--- config.mk ---
export PLATFORM = asap7
export DESIGN_NAME = and_bank_bist
export DESIGN_NICKNAME = d
export VERILOG_FILES = /design/src/rtl/and_bank_bist.sv
export SDC_FILE = /design/constraint.sdc
export NUM_CORES = 1
export LEC_CHECK = 0
export ABC_AREA = 1
export BUFFER_PORTS_ARGS = -buffer_cell BUFx2_ASAP7_75t_R
export CAP_MARGIN = 20
export CORE_ASPECT_RATIO = 1.2
export CORE_MARGIN = 1
export CORE_UTILIZATION = 55
export CORNER = WC
export DETAILED_ROUTE_END_ITERATION = 12
export GPL_TIMING_DRIVEN = 0
export PLACE_DENSITY = 0.83
export SLEW_MARGIN = 30
export SYNTH_ARGS = -nofsm -noshare
export SYNTH_HDL_FRONTEND = slang
export SYNTH_SLANG_ARGS = --single-unit
--- constraint.sdc ---
# times in ps, capacitances in fF
create_clock -name clk_in -period 1035 [get_ports clk_in]
set_clock_uncertainty 10 [all_clocks]
set_input_delay 207 -clock clk_in [delete_from_list [all_inputs] [get_ports clk_in]]
set_output_delay 207 -clock clk_in [all_outputs]
set_load 1 [all_outputs]
--- src/rtl/and_bank_bist.sv ---
// Parametrised bank of N-input AND gates with registered outputs and an
// exhaustive self-test sequencer (pattern generator, checker, fault hook).
module and_bank_bist #(
    parameter int CHANNELS = 2,
    parameter int INPUTS   = 4
) (
    input  logic                         clk_in,
    input  logic                         rst_in,
    input  logic [CHANNELS*INPUTS-1:0]   a_in,
    input  logic [CHANNELS-1:0]          fault_in,
    input  logic                         start_in,
    output logic [CHANNELS-1:0]          y_out,
    output logic                         busy_out,
    output logic                         done_out,
    output logic                         pass_out,
    output logic [INPUTS:0]              err_cnt_out,
    output logic [CHANNELS-1:0]          fail_mask_out
);

    typedef enum logic [1:0] {
        IDLE,
        RUN,
        DONE
    } state_t;

    state_t                       state_q, state_d;
    logic [INPUTS-1:0]            pat_q, pat_d;
    logic [INPUTS:0]              err_q, err_d;
    logic [CHANNELS-1:0]          fail_q, fail_d;
    logic                         pass_q, pass_d;
    logic [CHANNELS-1:0]          y_q;
    logic [CHANNELS*INPUTS-1:0]   src;
    logic [CHANNELS-1:0]          gate;
    logic [CHANNELS-1:0]          mismatch;
    logic                         pat_last;

    assign pat_last = &pat_q;

    // During RUN every channel sees the same pattern; only the all-ones
    // pattern should produce a 1 from a healthy gate.
    always_comb begin
        src      = a_in;
        gate     = '0;
        if (state_q == RUN) begin
            src = {CHANNELS{pat_q}};
        end
        for (int c = 0; c < CHANNELS; c++) begin
            gate[c] = (&src[c*INPUTS +: INPUTS]) & ~fault_in[c];
        end
        mismatch = gate ^ {CHANNELS{pat_last}};
    end

    // NOTE: every next-state signal gets its hold value first so no path
    // through the case statement can leave it unassigned (no latches).
    always_comb begin
        state_d = state_q;
        pat_d   = pat_q;
        err_d   = err_q;
        fail_d  = fail_q;
        pass_d  = pass_q;
        case (state_q)
            IDLE: begin
                if (start_in) begin
                    state_d = RUN;
                    pat_d   = '0;
                    err_d   = '0;
                    fail_d  = '0;
                    pass_d  = 1'b0;
                end
            end
            RUN: begin
                fail_d = fail_q | mismatch;
                err_d  = err_q + {{INPUTS{1'b0}}, |mismatch};
                if (pat_last) begin
                    state_d = DONE;
                end else begin
                    pat_d = pat_q + 1'b1;
                end
            end
            DONE: begin
                pass_d  = (fail_q == '0);
                state_d = IDLE;
            end
            default: state_d = IDLE;
        endcase
    end

    // NOTE: state registers use non-blocking assignments so all of them
    // sample their next values from the same pre-edge snapshot.
    always_ff @(posedge clk_in) begin
        if (rst_in) begin
            state_q <= IDLE;
            pat_q   <= '0;
            err_q   <= '0;
            fail_q  <= '0;
            pass_q  <= 1'b0;
            y_q     <= '0;
        end else begin
            state_q <= state_d;
            pat_q   <= pat_d;
            err_q   <= err_d;
            fail_q  <= fail_d;
            pass_q  <= pass_d;
            y_q     <= gate;
        end
    end

    assign y_out         = y_q;
    assign busy_out      = (state_q == RUN);
    assign done_out      = (state_q == DONE);
    assign pass_out      = pass_q;
    assign err_cnt_out   = err_q;
    assign fail_mask_out = fail_q;

endmodule

# After elaboration in Yosys (flattened, before gate mapping)
# Cells that the tools add are included.
# Widths: inputs -> output; s select.
[totals]
ff_bits = 16
latch_bits = 0
mem_bits_rw = 0
romBits = 0
inputBits = 13
output_inout_bits = 12
memories = 0
[op_classes]
addsub = 2
mul = 0
div_mod_pow = 0
n_lt_le_gt_ge = 0
n_eq_ne = 5
n_shift = 0
mux = 13
n_bitwise = 6
n_reduce_logical = 12
[ops]
columns = ["op", "n"]
rows = [
  ["$reduce_and 4->1", 3],
  ["$pmux 5 s2", 1],
  ["$mux 4", 2],
  ["$mux 8", 1],
  ["$pmux 2 s2", 2],
  ["$pmux 4 s2", 1],
  ["$mux 2", 3],
  ["$reduce_and 2->1", 3],
  ["$add 5x1->5", 1],
  ["$mux 5", 1],
  ["$add 4x1->4 const B", 1],
  ["$logic_not 2->1", 2],
  ["$ne 2x2->1 const B", 2],
  ["$reduce_bool 2->1", 2],
  ["$reduce_and 3->1", 1],
  ["$and 1x1->1", 2],
  ["$eq 2x1->1 const B", 1],
  ["$eq 2x2->1 const B", 1],
  ["$ne 2x1->1 const B", 1],
  ["$not 1->1", 2],
  ["$or 2x2->2", 1],
  ["$pmux 1 s2", 1],
  ["$reduce_or 2->1", 1],
  ["$xor 2x2->2", 1],
  ["$mux 1", 1],
]

# Depth between registers and ports, before layout
# Gate-level depths: netlist of the first run.
[logic_depth]
word_depth = 8
depth_mapped = 15
mapped_depth_nobuf = 14

# Least setup slack after synthesis of the first run
# OpenSTA, ideal clock, no wires.
[synth_timing]
kind = "input to register"
from = "in a_in[0]"
to = "reg err_q[2] (netlist: err_cnt_out[2])"
t_arrival_ps = 508.4
t_required_ps = 995.6
slack_ps = 487.2
path_stages = 11
path_buffers = 0
path_cell_list = "INVx1 AOI21x1 NOR2x1 NOR2x1 NAND3x1 NAND2x1 AOI21x1 NAND2x2 NOR2x1 OAI21x1 AND3x2"
[synth_via]
elab_chain_len = 7
[synth_rtl]
columns = ["element", "line_no", "rtl"]
rows = [
  ["start, declared", "9", "input logic [CHANNELS*INPUTS-1:0] a_in,"],
  ["$mux 8", "44", "if (state_q == RUN) begin"],
  ["$reduce_and 4->1", "48", "gate[c] = (&src[c*INPUTS +: INPUTS]) & ~fault_in[c];"],
  ["$and 1x1->1", "48", ""],
  ["$xor 2x2->2", "50", "mismatch = gate ^ {CHANNELS{pat_last}};"],
  ["$reduce_or 2->1", "73", "err_d = err_q + {{INPUTS{1'b0}}, |mismatch};"],
  ["$add 5x1->5", "73", ""],
  ["$pmux 5 s2", "61", "case (state_q)"],
  ["end signal, assigned", "101", "err_q <= err_d;"],
  ["end, declared", "28", "logic [INPUTS:0] err_q, err_d;"],
]
# No other way between the ends.
# A chain may end at the register's enable or synchronous reset.

# Worst setup path in the final report of the first run
[layout_timing]
from = "reg state_q[0]"
to = "reg err_q[2] (netlist: err_cnt_out[2])"
[layout_via]
elab_chain_len = 8
[layout_rtl]
columns = ["element", "line_no", "rtl"]
rows = [
  ["start, declared", "26", "state_t state_q, state_d;"],
  ["start signal, assigned", "99", "state_q <= state_d;"],
  ["$eq 2x1->1", "44, 61", ""],
  ["$mux 8", "44", ""],
  ["$reduce_and 4->1", "48", ""],
  ["$and 1x1->1", "48", ""],
  ["$xor 2x2->2", "50", ""],
  ["$reduce_or 2->1", "73", ""],
  ["$add 5x1->5", "73", ""],
  ["$pmux 5 s2", "61", ""],
]
# Several ways; a longest one is shown, not always the timed one.

==> impl_metrics.ini, run 1 <==
[floorplanning]
coreArea_um2 = 30.2
fp.dieW_um = 7.15
die_height_um = 8.18
num_rows = 22
io_pins = 25
dieArea_um2 = 58.5
initial_core_util = 0.581

[placement]
place_congestion = 0.542
placed_area_um2 = 20.5
port_buffers = 23
dp_slack_ps = 436
hpwl_um = 260

[final_layout]
final_nets = 194
antennaDiodeCount = 0
drive_above_1_share = 0.322
n_fill_cell = 182
fin_area_um2 = 20.8
area_growth_pct = 18.8

[setup_path]
crit_type = register to register
timing.rr.start = state_q[0]$_SDFFE_PP0P_
ff2ff_path_depth = 14
end_kind = register
cp_slowest_cell = DFFHQNx1
crit_arrival_ps = 592
rrSetupSlack_ps = 480
crit_path_max_fanout = 10
start_kind = register
r2r-end = err_cnt_out[2]$_SDFFE_PP0P_
required_ps = 1072
worstPathCellList = BUFx12f, INVx11, NAND2x2, BUFx12f, NOR2x2, NOR2x1, NOR2x1, NAND3x1, NAND2x1, AOI21x1, NAND2x2, INVx3, AO21x1, AND3x2
critPathMaxStageDelay_ps = 97

[synth]
yosys-top-cells-count = INVx1, NOR2x1, DFFHQNx1
yosysSeqAreaShare = 0.266
synth_area_um2 = 17.5
synth_most_common_cell = INVx1
synth_area_per_cell_um2 = 0.115
ys_ff_latch = 16
synth_area_leaders = DFFHQNx1, NOR2x1, AOI21x1, INVx1, OAI21x1
yosysTopAreaCellShare = 0.266
ys_async_sr_fraction = 0
ys_types = 28
netlist_instances = 153
syn_nets = 166
yosysTopAreaCell = DFFHQNx1
yosys_warnings = 1
synth_ff_type = DFFHQNx1

[sta]
setup_viol = 0
max_freq_mhz = 1800
final_critical_path_setup_slack_ps = 480
max_slew_margin = 0.643
hold_ws_ps = 87.1
period_share = 0.536
rsz0062_at_grt = no
finalHoldViolCount = 0
drv_slew = 0
worst-slew-pin-transition_ps = 114
min_period_ps = 555
setup_tns_ps = 0

[cts]
cts_buffers = 3
cts_htree_levels = 1
cts_resized = 0
holdBufCountCts = 0
cts_buffer_depth = 2
cts.sinks = 16
postCtsSetupBuffers = 0
cts_tree = done
cts.clk_slew.worst_paths_ps = 46
clk_latency_ps = 66
cts_root_buf = BUFx2

[grt]
grt_use_total = 0.0699
grt_max_degree = 11
grt_pass1_wl_um = 527
grt_pass1_vias = 1310
overflow = 0

[outcome]
run_status = finished clean

[route]
drc = 0
ant_nets = 0
wl_um = 304
drt_iter0_drc = 32
firstDrtPassIters = 3
via_per_inst = 5.67
vias = 1271
routedWlPerCell_um = 1.36

[pwr]
p_leak_nw = 264
power_density_nw_per_um2 = 1500
peakVddDrop_mv = 0.889
finalPower_w = 0.0000312

[min_path]
holdPathEnd = pat_q[1]$_SDFFE_PP0P_
hold_path_class = register to register
min_path_cells = 1
worstHoldStart = pat_q[1]$_SDFFE_PP0P_

[flow_run]
cap_viol_max_count = 0
[logic make-up (layout without fill, tap and decap cells)]
logic type	Yosys count	in the layout	synth area share
AND/OR/NAND/NOR	57	57	0.324
buffers and inverters	42	69	0.163
AO/OA/AOI/OAI	38	38	0.247
flip-flops	16	16	0.266
[critical path: cells and delay by family (launching register included)]
family | cells | cell delay, ps
buffers and inverters | 4 | 113
and+or+nand+nor | 8 | 222
AOI/OAI and AO/OA | 2 | 88
DFF | 1 | 97
[cells in the final DEF, fill, tap and decap left out, types with 2 or more instances in the layout]
| cell | Yosys | layout |
|---|---|---|
| OR3x1 | 3 | 3 |
| BUFx2 | 5 | 31 |
| AND2x2 | 4 | 4 |
| NAND2x2 | 2 | 2 |
| AOI21x1 | 12 | 12 |
| DFFHQNx1 | 16 | 16 |
| OA211x2 | 3 | 3 |
| OAI21x1 | 7 | 7 |
| AND3x1 | 5 | 5 |
| NOR2x1 | 25 | 25 |
| NAND3x1 | 5 | 5 |
| NAND2x1 | 9 | 9 |
| INVx1 | 29 | 29 |
| OAI22x1 | 3 | 3 |
| BUFx4f | 1 | 2 |
| NOR2x2 | 2 | 2 |
| AO32x1 | 2 | 2 |
| AO21x1 | 5 | 5 |
| BUFx12f | 2 | 2 |
| OA21x2 | 5 | 5 |
[where the power goes]
part	internal, W	leakage [nW]	switching, W
Clock	0.00000370	4.71	0.00000478
Sequential	0.0000146	40.8	0.000000265
Combinational	0.00000329	218	0.00000423
[metrics by stage]
| step | instances | util |
|---|---|---|
| floorplan | 153 | - |
| global placement | 220 | 0.679 |
| detailed placement | 220 | 0.679 |
| CTS | 224 | 0.691 |
| global route | 224 | 0.691 |
| finish | 224 | 0.691 |
[metal layers]
layer,track usage,part of all wire,wire [um]
M5,0.0258,0.049,15
M6,0,0,0
M3,0.155,0.53,161
M2,0.131,0.34,102
M4,0.0253,0.082,25
M7,0,0,0
[state kept, by name, summed over array words and instances (netlist names)]
register       count
state_q            2
pat_q              4
y_out              2
fail_mask_out      2
pass_out           1
err_cnt_out        5
[cell type report]
type                            count  area, um^2  area share
Buffer                              9        1.15      0.0553
Clock buffer                        4       0.335      0.0161
Inverter                           33        1.71      0.0819
Multi-Input combinational cell     95        10.0       0.480
Sequential cell                    16        4.67       0.224
Tap cell                           44        1.28      0.0616
Timing Repair Buffer               23        1.68      0.0805
[how the worst max path moves through the flow]
stage | start | endpoint | slack, ps | depth (start not counted)
2_1_floorplan | a_in[0] | err_cnt_out[2]$_SDFFE_PP0P_ | 487 | 11
3_3_place_gp | a_in[1] | err_cnt_out[2]$_SDFFE_PP0P_ | 444 | 13
3_5_place_dp | a_in[5] | err_cnt_out[2]$_SDFFE_PP0P_ | 436 | 13
4_1_cts | state_q[0]$_SDFFE_PP0P_ | err_cnt_out[2]$_SDFFE_PP0P_ | 480 | 14
5_1_grt | state_q[0]$_SDFFE_PP0P_ | err_cnt_out[2]$_SDFFE_PP0P_ | 461 | 14
6_report | state_q[0]$_SDFFE_PP0P_ | err_cnt_out[2]$_SDFFE_PP0P_ | 480 | 14
(Power assumes the default switching activity.)
==> run 2: changes to the inputs <==
Clock period 1035 ps to 530 ps, I/O delays scaled along.
==> impl_metrics.ini, run 2 (same netlist as run 1, synthesis figures left out) <==
[outcome]
run_status = finished clean

[setup_path]
crit_type = register to register
worstSetupStartpoint = state_q[0]$_SDFFE_PP0P_
rrSetupSlack_ps = 2
start_kind = register
required_ps = 566
ff2ff_path_depth = 14
crit_arrival_ps = 563
endpoint = err_cnt_out[1]$_SDFFE_PP0P_
r2r-end = err_cnt_out[1]$_SDFFE_PP0P_
crit_path_max_fanout = 4
timing.rr.start = state_q[0]$_SDFFE_PP0P_
end_kind = register

[route]
wl_um = 322
drt_iter0_drc = 11
routedWlPerCell_um = 1.37
vias = 1363
firstDrtPassIters = 2
via_per_inst = 5.80
drc = 0
ant_nets = 0

[cts]
holdBufCountCts = 0
cts_htree_levels = 1
cts_tree = done
cts_root_buf = BUFx2
clk_latency_ps = 66
cts.sinks = 16
cts.clk_slew.worst_paths_ps = 47
cts_buffer_depth = 2
cts_buffers = 3

[grt]
grt_use_total = 0.0716
overflow = 0
grt_pass1_wl_um = 539
grt_pass1_vias = 1353
grt_max_degree = 11

[floorplanning]
coreArea_um2 = 30.2
die_height_um = 8.18
num_rows = 22
dieArea_um2 = 58.5
fp.dieW_um = 7.15
io_pins = 25
initial_core_util = 0.581

[final_layout]
antennaDiodeCount = 0
area_growth_pct = 24.9
final_cell_mix = BUFx2, INVx1, NOR2x1
drive_above_1_share = 0.366
largest_reg_flops = 5
final_nets = 205
instances_no_fill = 235
layout.cells.most_common = BUFx2

[pwr]
p_leak_nw = 293
power_density_nw_per_um2 = 2830
peakVddDrop_mv = 1.79

[sta]
drv_slew = 0
finalHoldViolCount = 0
max_slew_margin = 0.659
setup_viol = 0
max_freq_mhz = 1890
min_period_ps = 528
rsz0062_at_grt = yes
hold_ws_ps = 37.6
period_share = 0.996
worst-slew-pin-transition_ps = 109

[placement]
dp_cells = 220
place_congestion = 0.542
hpwl_um = 260
port_buffers = 23

[flow_run]
cap_viol_max_count = 0

[min_path]
hold_path_class = primary input to register
## run 2: cell count changes in the layout (fill, tap and decap cells not counted), sizes merged
cell  previous run  this run
BUF             36        47
## run 2: final cells by class
cell class | instances | area [um^2]
multi-input cells | 95 | 10.1
repair buffers | 34 | 2.68
well taps | 44 | 1.28
inverters | 33 | 1.71
flip-flops and latches | 16 | 4.67
clock buffers | 4 | 0.335
plain buffers | 9 | 1.15
fillers | 165 | 8.27
## run 2: through the flow
step                setup TNS, ps  worst slack, ps  utilization  instance area, um^2  total power, W
finish                          0             2.10        0.726                 21.9       0.0000619
global route                -44.8            -15.6        0.726                 21.9       0.0000636
CTS                             0           0.0461        0.717                 21.6       0.0000618
detailed placement          -38.0            -19.1        0.679                 20.5       0.0000452
global placement            -21.0            -15.6        0.679                 20.5       0.0000450
floorplan                       0             7.14            -                 17.5       0.0000427
## run 2: metal layers
layer | vias up | track usage | wire length [um]
M7 | - | 0 | 0
M6 | 0 | 0 | 0
M5 | 0 | 0.0258 | 15
M4 | 18 | 0.0253 | 22
M3 | 57 | 0.162 | 176
M2 | 732 | 0.131 | 108
M1 | 556 | - | -
## run 2: worst min-delay path by stage
stage	from	to	slack, ps	depth (start not counted)
after floorplan	pat_q[1]$_SDFFE_PP0P_	pat_q[1]$_SDFFE_PP0P_	81	1
after global placement	err_cnt_out[1]$_SDFFE_PP0P_	err_cnt_out[1]$_SDFFE_PP0P_	87	2
after detailed placement	pat_q[1]$_SDFFE_PP0P_	pat_q[1]$_SDFFE_PP0P_	88	1
after CTS	rst_in	err_cnt_out[4]$_SDFFE_PP0P_	37	2
after global routing	rst_in	err_cnt_out[4]$_SDFFE_PP0P_	34	2
final	rst_in	err_cnt_out[4]$_SDFFE_PP0P_	38	2
## run 2: critical path, cell delays in order (launching register included)
cell and delay (ps):
DFFHQNx1 88, BUFx12 48, INVx11 11, NAND2x2 19
BUFx12f 34, NOR2x2 22, BUFx3 33, OAI22x1 18
OAI21x1 24, NAND2x1 21, AOI21x1 45, BUFx3 43
NOR2x1 14, OR3x1 53, AOI21x1 20
## run 2: where the power goes
group | switching, W | leakage (nW) | internal [W]
Sequential | 0.000000516 | 40.8 | 0.0000286
Clock | 0.00000935 | 4.71 | 0.00000722
Combinational | 0.00000863 | 248 | 0.00000728
Total | 0.0000185 | 293 | 0.0000431
## run 2: repair_timing
action                                  in CTS  in global routing
setup buffers                                8                  3
pin swaps                                    7                  4
endpoints found under the setup margin       4                  5
gates resized for setup                      2                  3
cloned                                       0                  0
==> run 3: changes to the inputs <==
Settings changed: CORE_MARGIN 1 to 0.5.
==> impl_metrics.ini, run 3 (same netlist as run 1, synthesis figures left out) <==
[sta]
drv_slew = 0
hold_ws_ps = 39.4
period_share = 0.990
min_period_ps = 524
rsz0062_at_grt = yes
max_slew_margin = 0.668
setup_viol = 0
worst-slew-pin-transition_ps = 106
final_critical_path_setup_slack_ps = 5.56
finalHoldViolCount = 0
max_freq_mhz = 1910

[setup_path]
timing.rr.start = state_q[0]$_SDFFE_PP0P_
crit_arrival_ps = 560
crit_type = register to register
ff2ff_path_depth = 14
required_ps = 565
r2r-end = err_cnt_out[2]$_SDFFE_PP0P_
endpoint = err_cnt_out[2]$_SDFFE_PP0P_
worstSetupStartpoint = state_q[0]$_SDFFE_PP0P_
start_kind = register
end_kind = register
rrSetupSlack_ps = 6
crit_path_max_fanout = 5

[final_layout]
drive_above_1_share = 0.366
layout.cells.most_common = BUFx2
postLayoutCoreUtil = 0.724
antennaDiodeCount = 0
seqCellArea_um2 = 4.67
final_nets = 205
area_growth_pct = 24.5
multi_input_area_um2 = 10.1
final_cell_mix = BUFx2, INVx1, NOR2x1
largest_reg_flops = 5
fin_area_um2 = 21.8
n_fill_cell = 185

[cts]
cts_buffer_depth = 2
holdBufCountCts = 0
cts_htree_levels = 1
cts_root_buf = BUFx2
cts_buffers = 3
cts_tree = done
cts.clk_slew.worst_paths_ps = 46
cts.sinks = 16
clk_latency_ps = 65

[placement]
place_congestion = 0.519
port_buffers = 23
dp_slack_ps = -22.1
placed_area_um2 = 20.5
hpwl_um = 253

[min_path]
min_path_cells = 2
hold_path_class = primary input to register

[outcome]
run_status = finished clean

[route]
via_per_inst = 5.67
vias = 1333
wl_um = 321
drc = 0
routedWlPerCell_um = 1.37
firstDrtPassIters = 2
drt_iter0_drc = 10
ant_nets = 0

[floorplanning]
fp.dieW_um = 6.15
dieArea_um2 = 44.2
coreArea_um2 = 30.2
die_height_um = 7.18
io_pins = 25
initial_core_util = 0.581
num_rows = 22

[flow_run]
cap_viol_max_count = 0

[pwr]
power_density_nw_per_um2 = 2830
p_leak_nw = 287
peakVddDrop_mv = 1.64

[grt]
grt_pass1_wl_um = 536
grt_pass1_vias = 1329
overflow = 0
grt_max_degree = 11
grt_use_total = 0.0976
==> run 3: how the worst min path moves through the flow <==
| stage | startpoint | end | slack [ps] |
|---|---|---|---|
| 2_1_floorplan | pat_q[1]$_SDFFE_PP0P_ | pat_q[1]$_SDFFE_PP0P_ | 81 |
| 3_3_place_gp | pat_q[1]$_SDFFE_PP0P_ | pat_q[1]$_SDFFE_PP0P_ | 87 |
| 3_5_place_dp | pat_q[1]$_SDFFE_PP0P_ | pat_q[1]$_SDFFE_PP0P_ | 90 |
| 4_1_cts | rst_in | err_cnt_out[4]$_SDFFE_PP0P_ | 37 |
| 5_1_grt | rst_in | err_cnt_out[1]$_SDFFE_PP0P_ | 36 |
| 6_report | rst_in | err_cnt_out[4]$_SDFFE_PP0P_ | 39 |
==> run 3: power breakdown <==
| part | internal (W) | total (W) | switching (W) |
|---|---|---|---|
| Combinational | 0.00000737 | 0.0000163 | 0.00000871 |
| Sequential | 0.0000286 | 0.0000291 | 0.000000520 |
| Clock | 0.00000722 | 0.0000163 | 0.00000912 |
| Total | 0.0000432 | 0.0000618 | 0.0000184 |
==> run 3: layer usage <==
metal	vias to the layer above	share of wire	track usage	wire length, um
M5	0	0.034	0.0309	11
M2	686	0.34	0.197	110
M1	556	-	-	-
M3	72	0.56	0.218	179
M4	19	0.062	0.0221	20
M6	0	0	0	0
M7	-	0	0	0
==> run 3: area by class of cell <==
class | instances | area share
inverters | 33 | 0.0782
clock buffers | 4 | 0.0154
repair buffers | 34 | 0.122
plain buffers | 9 | 0.0514
well taps | 44 | 0.0588
flip-flops and latches | 16 | 0.214
multi-input cells | 95 | 0.461
==> run 3: what timing repair did <==
item                       CTS  global route
gates resized for setup      3             0
setup buffers                5             6
pin swaps                    1             9
setup endpoints to repair    4             5
==> run 3: metrics by stage <==
stage | total power, W | setup TNS [ps] | std cells
final | 0.0000618 | 0 | 235
after detailed placement | 0.0000453 | -36.2 | 220
after CTS | 0.0000615 | 0 | 229
after global routing | 0.0000634 | -29.3 | 235
after global placement | 0.0000450 | -14.4 | 220
after floorplan | 0.0000427 | 0 | 153
==> run 3: critical path, stage by stage (launching register included) <==
cell,delay (ps)
DFFHQNx1,88
BUFx12,48
INVx11,12
NAND2x2,20
BUFx12f,32
NOR2x2,24
NOR2x1,23
NOR2x1,26
NAND3x1,19
NAND2x1,29
AOI21x1,36
NAND2x2,34
NOR2x1,24
OAI21x1,29
AND3x2,45
